`config.mk`:
```
export PLATFORM = asap7
export DESIGN_NAME = cfg_lut_array_flat
export DESIGN_NICKNAME = d
export VERILOG_FILES = /design/src/rtl/cfg_lut_array_if.sv /design/src/rtl/cfg_lut_array.sv /design/src/flat_wrapper.sv
export SDC_FILE = /design/constraint.sdc
export NUM_CORES = 1
export LEC_CHECK = 0
export BUFFER_PORTS_ARGS = -buffer_cell BUFx2_ASAP7_75t_R
export CAP_MARGIN = 20
export CORE_ASPECT_RATIO = 1.5
export CORE_MARGIN = 0.75
export CORE_UTILIZATION = 64
export CORNER = TC
export DETAILED_ROUTE_END_ITERATION = 8
export HOLD_SLACK_MARGIN = 12.0
export PLACE_DENSITY = 0.85
export SYNTH_ARGS = -nofsm -noshare
export SYNTH_HDL_FRONTEND = slang
export SYNTH_SLANG_ARGS = --single-unit
```
`constraint.sdc`:
```
# times in ps, capacitances in fF
create_clock -name clk -period 440 [get_ports clk]
set_input_delay 44 -clock clk [delete_from_list [all_inputs] [get_ports clk]]
set_output_delay 44 -clock clk [all_outputs]
set_load 0.5 [all_outputs]
```
`src/rtl/cfg_lut_array_if.sv`:
```
// Config/lookup bundle for cfg_lut_array.
// CFG_LUT_CHAIN_EN adds cfg_dout for daisy-chaining tiles.
interface cfg_lut_array_if #(
  parameter int K = 4,
  parameter int M = 1
) ();
  logic         cfg_start;
  logic         cfg_din_vld;
  logic         cfg_din;
  logic         cfg_busy;
  logic         cfg_ready;
  logic         cfg_done;
  logic         in_vld;
  logic [K-1:0] addr;
  logic         out_vld;
  logic [M-1:0] dout;
`ifdef CFG_LUT_CHAIN_EN
  logic         cfg_dout;
`endif

  modport master (
    output cfg_start,
    output cfg_din_vld,
    output cfg_din,
    input  cfg_busy,
    input  cfg_ready,
    input  cfg_done,
    output in_vld,
    output addr,
    input  out_vld,
`ifdef CFG_LUT_CHAIN_EN
    input  cfg_dout,
`endif
    input  dout
  );

  modport slave (
    input  cfg_start,
    input  cfg_din_vld,
    input  cfg_din,
    output cfg_busy,
    output cfg_ready,
    output cfg_done,
    input  in_vld,
    input  addr,
    output out_vld,
`ifdef CFG_LUT_CHAIN_EN
    output cfg_dout,
`endif
    output dout
  );
endinterface

```
`src/rtl/cfg_lut_array.sv`:
```
// K-input, M-channel LUT with shadowed serial load and atomic commit.
// CFG_LUT_CHAIN_EN exposes shadow MSB as cfg_dout for chaining.
module cfg_lut_array #(
  parameter int K = 4,
  parameter int M = 1
) (
  input logic         clk,
  input logic         rst,
  cfg_lut_array_if.slave bus
);
  localparam int N  = 1 << K;
  localparam int D  = M * N;
  localparam int CW = (D > 1) ? $clog2(D) : 1;

  typedef enum logic [1:0] {
    UNCFG,
    LOAD,
    RUN
  } state_t;

  state_t         state_q, state_d;
  logic [D-1:0]   shadow_q, shadow_d;
  logic [D-1:0]   table_q, table_d;
  logic [CW-1:0]  cnt_q, cnt_d;
  logic           busy_q, busy_d;
  logic           ready_q, ready_d;
  logic           done_q, done_d;
  logic           ovld_q, ovld_d;
  logic [M-1:0]   dout_q, dout_d;
  logic [M-1:0]   rd;
  logic [D-1:0]   shifted;
  logic           last;
  logic           serve;

  assign shifted = {shadow_q[D-2:0], bus.cfg_din};
  assign last    = (cnt_q == CW'(D - 1));

  always_comb begin
    state_d  = state_q;
    shadow_d = shadow_q;
    table_d  = table_q;
    cnt_d    = cnt_q;
    ready_d  = ready_q;
    done_d   = 1'b0;
    unique case (state_q)
      UNCFG: begin
        if (bus.cfg_start) begin
          state_d = LOAD;
          cnt_d   = '0;
        end
      end
      LOAD: begin
        // restart wins over commit; a bit valid with it is bit one
        if (bus.cfg_start) begin
          cnt_d = '0;
          if (bus.cfg_din_vld) begin
            shadow_d = shifted;
            cnt_d    = CW'(1);
          end
        end else if (bus.cfg_din_vld) begin
          shadow_d = shifted;
          if (last) begin
            table_d = shifted;
            cnt_d   = '0;
            state_d = RUN;
            ready_d = 1'b1;
            done_d  = 1'b1;
          end else begin
            cnt_d = cnt_q + CW'(1);
          end
        end
      end
      RUN: begin
        if (bus.cfg_start) begin
          state_d = LOAD;
          cnt_d   = '0;
        end
      end
      default: state_d = UNCFG;
    endcase
    busy_d = (state_d == LOAD);
  end

  always_comb begin
    rd = '0;
    for (int m = 0; m < M; m++) begin
      rd[m] = table_q[m*N + int'(bus.addr)];
    end
  end

  // ready only rises on a commit, so it gates lookups in every state
  assign serve  = bus.in_vld & ready_q;
  assign ovld_d = serve;
  assign dout_d = serve ? rd : dout_q;

  always_ff @(posedge clk or posedge rst) begin
    if (rst) begin
      state_q  <= UNCFG;
      shadow_q <= '0;
      table_q  <= '0;
      cnt_q    <= '0;
      busy_q   <= 1'b0;
      ready_q  <= 1'b0;
      done_q   <= 1'b0;
      ovld_q   <= 1'b0;
      dout_q   <= '0;
    end else begin
      state_q  <= state_d;
      shadow_q <= shadow_d;
      table_q  <= table_d;
      cnt_q    <= cnt_d;
      busy_q   <= busy_d;
      ready_q  <= ready_d;
      done_q   <= done_d;
      ovld_q   <= ovld_d;
      dout_q   <= dout_d;
    end
  end

  assign bus.cfg_busy  = busy_q;
  assign bus.cfg_ready = ready_q;
  assign bus.cfg_done  = done_q;
  assign bus.out_vld   = ovld_q;
  assign bus.dout      = dout_q;

`ifdef CFG_LUT_CHAIN_EN
  assign bus.cfg_dout = shadow_q[D-1];
`endif
endmodule
```
`src/flat_wrapper.sv`:
```
// flat-port wrapper written by rule: the top's interface ports become plain ports
module cfg_lut_array_flat 
#(
  parameter int K = 4,
  parameter int M = 1
)
  (clk, rst, bus_cfg_start, bus_cfg_din_vld, bus_cfg_din, bus_cfg_busy, bus_cfg_ready, bus_cfg_done, bus_in_vld, bus_addr, bus_out_vld, bus_dout);
  cfg_lut_array_if #(.K(K), .M(M)) bus_i ();
  input logic clk;
  input logic rst;
  input wire logic [$bits(bus_i.cfg_start)-1:0] bus_cfg_start;
  input wire logic [$bits(bus_i.cfg_din_vld)-1:0] bus_cfg_din_vld;
  input wire logic [$bits(bus_i.cfg_din)-1:0] bus_cfg_din;
  output wire logic [$bits(bus_i.cfg_busy)-1:0] bus_cfg_busy;
  output wire logic [$bits(bus_i.cfg_ready)-1:0] bus_cfg_ready;
  output wire logic [$bits(bus_i.cfg_done)-1:0] bus_cfg_done;
  input wire logic [$bits(bus_i.in_vld)-1:0] bus_in_vld;
  input wire logic [$bits(bus_i.addr)-1:0] bus_addr;
  output wire logic [$bits(bus_i.out_vld)-1:0] bus_out_vld;
  output wire logic [$bits(bus_i.dout)-1:0] bus_dout;
  assign bus_i.cfg_start = bus_cfg_start;
  assign bus_i.cfg_din_vld = bus_cfg_din_vld;
  assign bus_i.cfg_din = bus_cfg_din;
  assign bus_cfg_busy = bus_i.cfg_busy;
  assign bus_cfg_ready = bus_i.cfg_ready;
  assign bus_cfg_done = bus_i.cfg_done;
  assign bus_i.in_vld = bus_in_vld;
  assign bus_i.addr = bus_addr;
  assign bus_out_vld = bus_i.out_vld;
  assign bus_dout = bus_i.dout;
  cfg_lut_array #(.K(K), .M(M)) u_core (.clk(clk), .rst(rst), .bus(bus_i));
endmodule
```
# ---- Word-level counts from Yosys, hierarchy flattened
# Cells that the tools add are included.
dict set report totals {
  out_inout_bits 5
  register_bits 42
}
dict set report op_classes {
  magnitude_cmp 1
  n_reduce_logical 6
  n_addsub 1
  n_mux 17
  n_bitwise 2
  eq_ne 6
}
# operator count
set ops {}
lappend ops {{$mux W4} 4}
lappend ops {{$mux W2} 4}
lappend ops {{$pmux W4 S2} 1}
lappend ops {{$mux W1} 6}
lappend ops {{$lt A4 B5 Y1 const B} 1}
lappend ops {{$add A4 B1 Y4 const B} 1}
lappend ops {{$bmux W1 S4} 1}
lappend ops {{$eq A2 B1 Y1 const B} 2}
lappend ops {{$eq A4 B4 Y1 const B} 1}
lappend ops {{$pmux W2 S2} 1}
lappend ops {{$reduce_and A4 Y1} 1}
lappend ops {{$ne A3 B3 Y1 const B} 1}
lappend ops {{$reduce_and A3 Y1} 1}
lappend ops {{$eq A2 B2 Y1 const B} 1}
lappend ops {{$logic_not A2 Y1} 1}
lappend ops {{$ne A2 B1 Y1 const B} 1}
lappend ops {{$reduce_and A2 Y1} 1}
lappend ops {{$reduce_bool A2 Y1} 1}
lappend ops {{$reduce_or A2 Y1} 1}
lappend ops {{$and A1 B1 Y1} 1}
lappend ops {{$not A1 Y1} 1}

# ---- Logic depth before layout (Yosys ltp)
# Gate-level depths: netlist of run 1.
dict set report logic_depth {
  depth_word 6
  mapped_depth 7
  mapped_depth_nobuf 5
}

# ---- Worst setup path before layout of run 1
# No wires, ideal clock.
dict set report synth_path {
  kind {register to register}
  start {reg u_core.cnt_q[0]}
  end {reg u_core.table_q[10]}
  synth_period_minus_slack_ps 273.0
  arrival_ps 248.1
  n_path_buf 1
  setup_time_ps 24.9
  stages_incl_launch_ff 7
  slack_ps 167.0
  path_cell_list {DFFASRHQNx1 OR3x1 OR3x1 OR4x1 BUFx6f AND2x4 AOI21x1}
}
dict set report synth_between {
  elab_chain_cells 2
}
# item line
set synth_rtl {}
lappend synth_rtl {{start: declaration} cfg_lut_array.sv:24} ;# logic [CW-1:0] cnt_q, cnt_d;
lappend synth_rtl {{start signal: assignment} cfg_lut_array.sv:111} ;# cnt_q <= cnt_d;
lappend synth_rtl {{$eq A4 B4 Y1} cfg_lut_array.sv:36} ;# assign last = (cnt_q == CW'(D - 1));
lappend synth_rtl {{$reduce_and A4 Y1 (no source line)} -}
lappend synth_rtl {{end signal: assignment} cfg_lut_array.sv:110} ;# table_q <= table_d;
lappend synth_rtl {{end: declaration} cfg_lut_array.sv:23} ;# logic [D-1:0] table_q, table_d;
# No other way between the ends.
# A chain may end at the register's enable or synchronous reset.

==> impl_metrics.json, run 1 <==
{
  "relSlewSlack_pct": 49.3,
  "cts_tree": "built",
  "final_layout_size_suffix_gt1_share_pct": 25.3,
  "finClkSkew_ps": 5.62,
  "final_cell_area_sq_um": 34.0,
  "start_util_pct": 65.4,
  "ys_warn_count": 1,
  "cts_inserted_buffers": 5,
  "peakVddDrop_v": 0.00260,
  "synth-seq-cells": 41,
  "grt_pass1_vias": 1791,
  "seq_area_frac_synth_pct": 53.2,
  "rsz0062_at_grt": "no",
  "cp_max_fo": 18,
  "core_sq_um": 44.6,
  "final_cell_mix": "DFFASRHQNx1 (41), TIEHIx1 (41), INVx1 (25), BUFx2 (23), AOI21x1 (22)",
  "routabilityCongestion": 0.530,
  "r2r_setup_slack_ps": 90,
  "crit_type": "flop to flop",
  "cts.clk_slew.worst_paths_ps": 36,
  "final_nets": 258,
  "firstDrtPassIters": 2,
  "via_count": 1780,
  "wl_microns": 436,
  "dp_hpwl_microns": 335,
  "ff2ff_path_depth": 6,
  "drtIter0Drc": 51,
  "powerDensity_mw_per_mm2": 5500,
  "utilization_pct": 76.2,
  "ioPinCount": 15,
  "syn_area_sq_um": 29.2,
  "portBuffers": 14,
  "postRouteAntennaNets": 0,
  "worst_pin_slew_ps": 162,
  "cts.sinks": 41,
  "finalHoldViolCount": 0,
  "die_w_microns": 7.01,
  "setup_viol": 0,
  "ys_types": 23,
  "grt_pass1_wl_microns": 762,
  "fin_crit_ps": 350,
  "cp-start-kind": "flop",
  "grt_usage_pct": 8.61,
  "power.total_w": 0.000187,
  "grt_max_degree": 42,
  "cts_buffer_depth": 2,
  "vias_per_cell": 5.76,
  "tns_ps": 0,
  "clkLatencyLatePin_ps": 54,
  "area_delta_synth_final_pct": 16.5,
  "ctsResizeCount": 0,
  "diodes": 0,
  "max-cap-violations": 0,
  "arrival_ps": 399,
  "fmax_mhz": 2860,
  "status": "finished clean",
  "htree_levels": 2,
  "placed_area_sq_um": 33.1,
  "drc": 0,
  "period_share_pct": 79.5,
  "die_area_sq_um": 68.5,
  "holdPathStages": 3,
  "p_leak_nw": 24.0,
  "grt-ovfl-total": 0,
  "fp.dieH_microns": 9.77,
  "crit_required_ps": 489,
  "syn_inst": 191,
  "root_buffer": "BUFx2",
  "cp-end-kind": "flop",
  "wl_per_cell_microns": 1.41,
  "slew_violations": 0,
  "syn_area_per_cell_sq_um": 0.153,
  "hold_class": "input port to flop",
  "core.rowCount": 30
}
-- power breakdown --
group	internal (W)	total [W]	switching, W	leakage (nW)
combinational	0.0000108	0.0000252	0.0000143	15.7
sequential	0.0000961	0.000105	0.00000914	7.51
clock	0.0000223	0.0000564	0.0000341	0.725
-- layout make-up --
class	count	area, sq um
inverter	26	1.15
sequential	41	15.5
fill	239	10.6
tap	60	1.75
clock buffer	7	0.612
tie	41	1.79
multi-input combinational	113	11.6
clock inverter	1	0.0729
timing repair buffer	20	1.50
-- cells by family after synthesis --
| family | after synthesis | synth area share, % |
|---|---|---|
| AOI/OAI and AO/OA | 51 | 19.4 |
| and+or+nand+nor | 62 | 20.3 |
| other | 1 | 0.150 |
| DFF | 41 | 53.2 |
| buffers and inverters | 36 | 6.94 |
-- cells in the mapped netlist --
master / n / area [sq um]
AND2x2: 4 / 0.350
AND2x4: 7 / 1.02
AND3x1: 16 / 1.40
AND4x1: 1 / 0.102
AND5x1: 1 / 0.117
AO21x1: 4 / 0.350
AO32x1: 2 / 0.233
AOI21x1: 22 / 2.57
BUFx2: 4 / 0.292
BUFx3: 5 / 0.437
BUFx6f: 1 / 0.146
DFFASRHQNx1: 41 / 15.5
INVx1: 25 / 1.09
INVx2: 1 / 0.0583
NAND2x1: 21 / 1.84
NOR2x1: 1 / 0.0875
OA211x2: 10 / 1.17
OA21x2: 12 / 1.22
OAI21x1: 1 / 0.117
OR2x2: 1 / 0.0875
OR3x1: 7 / 0.612
OR4x1: 3 / 0.306
TIEHIx1: 1 / 0.0437
-- layer usage --
| metal | up-vias | wire length, microns | global-route usage, % |
|---|---|---|---|
| M6 | 0 | 0 | 0 |
| M7 | - | 0 | 0 |
| M1 | 707 | - | - |
| M2 | 992 | 136 | 16.2 |
| M4 | 8 | 30 | 2.25 |
| M3 | 73 | 259 | 20.4 |
| M5 | 0 | 9 | 2.60 |
-- worst max-delay path, cell delays in order, from the launching register on --
cell and delay [ps]:
DFFASRHQNx1 81, INVx2 25, AND2x2 48, AND5x1 110, BUFx3 49, NAND2x1 10
OA21x2 18
-- flip-flops by register name, summed over array words and instances (netlist names) --
signal and cells:
u_core.bus.cfg_done 1, u_core.bus.dout 1, u_core.bus.cfg_ready 1, u_core.bus.out_vld 1
u_core.table_q 16, u_core.bus.cfg_busy 1, u_core.state_q 1, u_core.cnt_q 4
u_core.shadow_q 15
-- repair_timing --
item,4_1_cts,5_1_grt
endpoints found under the hold margin,5,0
endpoints found under the setup margin,0,0
hold buffers,3,0
setup buffers,0,0
-- metrics by stage --
| step | instances | hold slack [ps] | worst slack, ps |
|---|---|---|---|
| 4_1_cts | 309 | 14.8 | 94.4 |
| 3_5_place_dp | 298 | 57.1 | 100 |
| 3_3_place_gp | 298 | 56.4 | 109 |
| 6_report | 309 | 16.0 | 90.1 |
| 5_1_grt | 309 | 13.9 | 79.8 |
| 2_1_floorplan | 231 | 40.9 | 167 |
-- path summary, 6_finish.rpt --
check / startpoint / end
max: u_core.bus.cfg_busy$_DFF_PP0_ / u_core.table_q[13]$_DFFE_PP0P_
min: bus_cfg_start / u_core.state_q[1]$_DFF_PP0_
max reg2reg: u_core.bus.cfg_busy$_DFF_PP0_ / u_core.table_q[13]$_DFFE_PP0P_
min reg2reg: u_core.shadow_q[14]$_DFFE_PP0P_ / u_core.table_q[15]$_DFFE_PP0P_
max in group asynchronous: rst / u_core.shadow_q[0]$_DFFE_PP0P_
min in group asynchronous: rst / u_core.bus.cfg_ready$_DFFE_PP0P_
No activity file was read; power rests on OpenSTA's default activity.
==> inputs of run 2 (changes only) <==
--- a/config.mk
+++ b/config.mk
@@ -5,15 +5,16 @@
 export SDC_FILE = /design/constraint.sdc
 export NUM_CORES = 1
 export LEC_CHECK = 0
+export ABC_AREA = 1
 export BUFFER_PORTS_ARGS = -buffer_cell BUFx2_ASAP7_75t_R
 export CAP_MARGIN = 20
 export CORE_ASPECT_RATIO = 1.5
 export CORE_MARGIN = 0.75
-export CORE_UTILIZATION = 64
+export CORE_UTILIZATION = 60
 export CORNER = TC
 export DETAILED_ROUTE_END_ITERATION = 8
 export HOLD_SLACK_MARGIN = 12.0
-export PLACE_DENSITY = 0.85
+export PLACE_DENSITY = 0.81
 export SYNTH_ARGS = -nofsm -noshare
 export SYNTH_HDL_FRONTEND = slang
 export SYNTH_SLANG_ARGS = --single-unit
==> constraint.sdc (replaced) <==
# times in ps, capacitances in fF
create_clock -name clk -period 360 [get_ports clk]
set_input_delay 36 -clock clk [delete_from_list [all_inputs] [get_ports clk]]
set_output_delay 36 -clock clk [all_outputs]
set_load 0.5 [all_outputs]
==> run 2 against run 1 <==
Against the previous run: synthesized cell count grew 7.9%; synthesized area grew 1.0%; utilization is 3.7 points lower; clock power grew 8.3%; fmax up 26%; sequential cell count unchanged; clock skew shrank 0.83 ps; sequential power increased by 9.5%; cell area increased by 1.2%; final cell count grew 6.8%; critical endpoint is now u_core.table_q[0]$_DFFE_PP0P_; highest routed layer unchanged.
==> impl_metrics.json, run 2 <==
{
  "p_leak_nw": 21.5,
  "yosys-top-cells-count": "DFFASRHQNx1 (41), INVx1 (39), NAND2x1 (27)",
  "final_cell_area_sq_um": 34.4,
  "finClkSkew_ps": 4.79,
  "regMostFlops": "u_core.table_q",
  "crit_start": "u_core.cnt_q[0]$_DFFE_PP0P_",
  "period_share_pct": 77.1,
  "yosysMostFrequentCell": "DFFASRHQNx1",
  "r2r_start": "u_core.cnt_q[0]$_DFFE_PP0P_",
  "syn_area_per_cell_sq_um": 0.143,
  "drc": 0,
  "cp_top_family": "simple AND/OR/NAND/NOR gates",
  "max-cap-violations": 0,
  "final_layout_size_suffix_gt1_share_pct": 21.6,
  "relSlewSlack_pct": 50.5,
  "r2r_setup_slack_ps": 82,
  "setup_viol": 0,
  "grt_pass1_wl_microns": 681,
  "syn_inst": 206,
  "rsz0062_at_grt": "no",
  "crit_required_ps": 395,
  "r2r-end": "u_core.table_q[0]$_DFFE_PP0P_",
  "clkLatencyLatePin_ps": 52,
  "crit_buf_inv": 0,
  "wl_per_cell_microns": 1.21,
  "die_w_microns": 7.22,
  "portBuffers": 14,
  "cp_max_fo": 35,
  "grt_pass1_vias": 1659,
  "wl_microns": 400,
  "htree_levels": 2,
  "async_flop_share_pct": 100,
  "root_buffer": "BUFx2",
  "ioPinCount": 15,
  "ys_types": 24,
  "tns_ps": 0,
  "postRouteAntennaNets": 0,
  "drtIter0Drc": 75,
  "grt_max_degree": 42,
  "arrival_ps": 313,
  "yosysTopAreaCellShare_pct": 52.7,
  "final_cell_mix": "DFFASRHQNx1 (41), TIEHIx1 (41), INVx1 (39), NAND2x1 (27), BUFx2 (27)",
  "worst_pin_slew_ps": 158,
  "area_delta_synth_final_pct": 16.6,
  "yosysTopAreaCell": "DFFASRHQNx1",
  "diodes": 0,
  "seq_area_frac_synth_pct": 52.7,
  "syn_area_sq_um": 29.5,
  "routabilityCongestion": 0.551,
  "core.rowCount": 31,
  "fin_cells": 330,
  "synthTopCellsByArea": "DFFASRHQNx1 (53%), NAND2x1 (8.0%), NOR2x1 (7.7%), AO21x1 (5.9%), INVx1 (5.8%)",
  "crit_slowest_cell": "DFFASRHQNx1",
  "ff2ff_path_depth": 5,
  "fin_crit_ps": 278,
  "synth_ff_type": "DFFASRHQNx1",
  "firstDrtPassIters": 3,
  "start_util_pct": 62.1,
  "power.total_w": 0.000212,
  "cp-end-kind": "flop",
  "dpl.cell_count": 317,
  "peakVddDrop_v": 0.00263,
  "fmax_mhz": 3600,
  "cts_setup_buffers": 0,
  "vias_per_cell": 5.27,
  "grt_usage_pct": 7.42,
  "via_count": 1739,
  "max_stage_delay_ps": 87,
  "crit_type": "flop to flop",
  "core_sq_um": 47.5,
  "synth-seq-cells": 41,
  "die_area_sq_um": 72.9,
  "top_regs": "u_core.table_q: 16 flops, u_core.shadow_q: 15 flops, u_core.cnt_q: 4 flops",
  "placed_area_sq_um": 33.4,
  "grt-ovfl-total": 0,
  "status": "finished clean",
  "crit_chain": "NOR2x2 > AND4x2 > NAND2x2 > NAND2x1 > OA21x2",
  "cts_buffer_depth": 2,
  "powerDensity_mw_per_mm2": 6170,
  "slew_violations": 0,
  "cp-start-kind": "flop",
  "finalHoldViolCount": 0,
  "largest_reg_flops": 16,
  "dp_hpwl_microns": 296,
  "final_nets": 277,
  "fp.dieH_microns": 10.1,
  "utilization_pct": 72.5,
  "ctsResizeCount": 0,
  "cts_tree": "built",
  "cts_inserted_buffers": 5,
  "hold_class": "input port to async pin",
  "ys_warn_count": 1,
  "cts.clk_slew.worst_paths_ps": 33,
  "cts.sinks": 41
}
==> run 2: changes by cell type in the layout (fill, tap and decap cells not counted), sizes merged, moves of 7 or more <==
cell	before	now
AND2	11	2
AND3	16	1
AO21	4	29
AOI21	22	7
INV	27	40
NAND2	21	28
NOR2	1	27
OA211	10	1
==> run 2: timing repair <==
action | CTS | global route
hold buffers | 4 | 1
endpoints found under the hold margin | 5 | 1
setup endpoints to repair | 0 | 0
==> run 2: worst min-delay path, stage by stage <==
cell and delay [ps]:
BUFx2 15, INVx1 6, BUFx3 52
==> run 2: report_power, final <==
part	leakage [nW]	internal, W	total (W)	switching, W
clock	0.546	0.0000223	0.0000611	0.0000388
sequential	6.77	0.000106	0.000115	0.00000908
combinational	14.2	0.0000152	0.0000359	0.0000207
==> run 2: cell families after synthesis <==
logic type | Yosys count | share of synthesized area [%]
other | 1 | 0.148
AND/OR/NAND/NOR | 62 | 19.4
buffers and inverters | 47 | 8.70
flip-flops | 41 | 52.7
AO/OA/AOI/OAI | 55 | 19.1
==> run 2: final cells by class <==
type / instances / area, sq um
Clock buffer: 8 / 0.583
Tap cell: 62 / 1.81
Inverter: 40 / 1.76
Fill cell: 272 / 13.1
Sequential cell: 41 / 15.5
Tie cell: 41 / 1.79
Timing Repair Buffer: 21 / 1.56
Multi-Input combinational cell: 117 / 11.3
==> run 2: per-layer routing <==
layer / track usage, % / routed length (microns)
M3: 16.3 / 228
M7: 0 / 0
M4: 2.00 / 22
M5: 2.97 / 12
M2: 14.8 / 136
M6: 0 / 0
==> run 2: worst max path at each step <==
stage	end	slack (ps)	depth (start not counted)
2_1_floorplan	u_core.table_q[0]$_DFFE_PP0P_	123	6
3_3_place_gp	u_core.table_q[2]$_DFFE_PP0P_	95	5
3_5_place_dp	u_core.table_q[2]$_DFFE_PP0P_	89	5
4_1_cts	u_core.table_q[2]$_DFFE_PP0P_	84	5
5_1_grt	u_core.table_q[2]$_DFFE_PP0P_	75	5
6_report	u_core.table_q[0]$_DFFE_PP0P_	82	5
==> run 2: per-stage QoR <==
step	hold WS, ps	setup slack [ps]
final	15.2	82.3
after global routing	12.1	74.9
after CTS	12.8	84.0
after detailed placement	61.8	89.5
after global placement	61.6	94.9
after floorplan	38.3	123
==> inputs of run 3 (changes only) <==
--- a/config.mk
+++ b/config.mk
@@ -10,11 +10,11 @@
 export CAP_MARGIN = 20
 export CORE_ASPECT_RATIO = 1.5
 export CORE_MARGIN = 0.75
-export CORE_UTILIZATION = 60
+export CORE_UTILIZATION = 54
 export CORNER = TC
 export DETAILED_ROUTE_END_ITERATION = 8
 export HOLD_SLACK_MARGIN = 12.0
-export PLACE_DENSITY = 0.81
+export PLACE_DENSITY = 0.77
 export SYNTH_ARGS = -nofsm -noshare
 export SYNTH_HDL_FRONTEND = slang
 export SYNTH_SLANG_ARGS = --single-unit
==> constraint.sdc (replaced) <==
# times in ps, capacitances in fF
create_clock -name clk -period 250 [get_ports clk]
set_input_delay 25 -clock clk [delete_from_list [all_inputs] [get_ports clk]]
set_output_delay 25 -clock clk [all_outputs]
set_load 0.5 [all_outputs]
==> run 3 against run 2 <==
Against the previous run: sequential cell count stayed put; clock skew up 0.31 ps; first-iteration DRC count is 51% lower; non-clock buffer count is 11 higher; power rose by 48%; sequential power up 44%; routed wire length increased by 1.3%; largest cell class unchanged.
==> impl_metrics.json, run 3 (synthesis results as in run 2) <==
{
  "fin_cells": 343,
  "wl_per_cell_microns": 1.18,
  "wl_microns": 405,
  "diodes": 0,
  "arrival_ps": 278,
  "fin_ws_ps": 7.82,
  "p_leak_nw": 23.3,
  "crit_type": "flop to flop",
  "peakVddDrop_v": 0.00262,
  "grt_pass1_wl_microns": 698,
  "drtIter0Drc": 37,
  "worst_pin_slew_ps": 132,
  "final_cell_mix": "DFFASRHQNx1 (41), TIEHIx1 (41), INVx1 (39), BUFx2 (31), NAND2x1 (27)",
  "ioPinCount": 15,
  "cp-start-kind": "flop",
  "cts_inserted_buffers": 5,
  "relSlewSlack_pct": 58.7,
  "powerDensity_mw_per_mm2": 8840,
  "finalHoldViolCount": 0,
  "vias_per_cell": 5.22,
  "cts_tree": "built",
  "clkLatencyLatePin_ps": 52,
  "cts.clk_slew.worst_paths_ps": 33,
  "ctsResizeCount": 0,
  "multi_input_area_sq_um": 11.3,
  "core.rowCount": 33,
  "die_area_sq_um": 79.5,
  "max-cap-violations": 0,
  "crit_chain": "NOR2x2 > AND4x2 > NAND2x2 > BUFx6f > NOR2x1 > AO21x2",
  "cp_max_fo": 9,
  "area_delta_synth_final_pct": 20.5,
  "final_cell_area_sq_um": 35.5,
  "postRouteAntennaNets": 0,
  "core_sq_um": 53.4,
  "grt_usage_pct": 6.85,
  "cp_top_family": "simple AND/OR/NAND/NOR gates",
  "slew_violations": 0,
  "setup_viol": 0,
  "routabilityCongestion": 0.552,
  "dpl.cell_count": 325,
  "pre_cts_slack_ps": 12.9,
  "firstDrtPassIters": 3,
  "fmax_mhz": 4130,
  "cts.sinks": 41,
  "via_count": 1790,
  "root_buffer": "BUFx2",
  "final_nets": 288,
  "finClkSkew_ps": 5.10,
  "cp-end-kind": "flop",
  "placed_area_sq_um": 34.1,
  "drc": 0,
  "hold_slack_ps": 19.8,
  "fin_crit_ps": 242,
  "crit_required_ps": 285,
  "dp_hpwl_microns": 302,
  "htree_levels": 2,
  "start_util_pct": 55.2,
  "die_w_microns": 7.53,
  "grt_pass1_vias": 1683,
  "fillers": 298,
  "grt_max_degree": 42,
  "grt-ovfl-total": 0,
  "period_share_pct": 96.9,
  "final_layout_size_suffix_gt1_share_pct": 24.2,
  "hold_class": "input port to flop",
  "status": "finished clean",
  "regMostFlops": "u_core.table_q",
  "cts_buffer_depth": 2,
  "crit_slowest_cell": "DFFASRHQNx1",
  "cts_setup_buffers": 0,
  "fp.dieH_microns": 10.6,
  "top_regs": "u_core.table_q: 16 flops, u_core.shadow_q: 15 flops, u_core.cnt_q: 4 flops",
  "portBuffers": 14,
  "rsz0062_at_grt": "yes",
  "largest_reg_flops": 16,
  "power.total_w": 0.000314,
  "max_stage_delay_ps": 81,
  "register_area_sq_um": 15.5,
  "crit_buf_inv": 1
}
run 3: changes by cell type in the layout (fill, tap and decap cells not counted), sizes merged:
cell,delta
BUF,+9
run 3: final timing paths:
path / to / slack [ps] / from / cells past startpoint
max: u_core.table_q[9]$_DFFE_PP0P_ / 8 / u_core.cnt_q[1]$_DFFE_PP0P_ / 6
min: u_core.bus.dout$_DFFE_PP0P_ / 20 / bus_addr[2] / 5
max reg2reg: u_core.table_q[9]$_DFFE_PP0P_ / 8 / u_core.cnt_q[1]$_DFFE_PP0P_ / 6
min reg2reg: u_core.bus.cfg_ready$_DFFE_PP0P_ / 60 / u_core.bus.cfg_ready$_DFFE_PP0P_ / 1
max in group asynchronous: u_core.table_q[6]$_DFFE_PP0P_ / 188 / rst / 4
min in group asynchronous: u_core.bus.out_vld$_DFF_PP0_ / 20 / rst / 4
run 3: worst min-delay path, cell delays in order:
cell and delay, ps:
BUFx2 17, AOI21x1 12, AOI21x1 12, AOI21x1 8, BUFx2 18
run 3: what timing repair did:
action                                  CTS  global route
endpoints found under the hold margin    30             0
endpoints found under the setup margin    0             8
hold buffers                             11             0
run 3: area by class of cell:
type | instances | share of cell area (%)
sequential | 41 | 43.7
tap | 66 | 5.42
tie | 41 | 5.05
inverter | 40 | 4.97
multi-input combinational | 117 | 31.9
timing repair buffer | 32 | 7.30
clock buffer | 6 | 1.60
run 3: per-stage QoR:
stage          TNS (ps)  util [%]
6_report              0      66.5
5_1_grt          -0.363      66.5
4_1_cts               0      66.4
3_5_place_dp          0      63.8
3_3_place_gp          0      63.8
2_1_floorplan         0         -
run 3: power breakdown:
part           switching [W]  internal (W)  leakage [nW]
Combinational      0.0000308     0.0000242          15.9
Clock              0.0000560     0.0000373         0.648
Sequential         0.0000126      0.000153          6.77
run 3: layer usage:
metal	routed length [microns]	GRT usage, %	vias to the layer above
M1	-	-	734
M5	10	2.62	0
M7	0	0	-
M6	0	0	0
M3	230	15.2	58
M2	145	13.8	985
M4	20	1.77	13
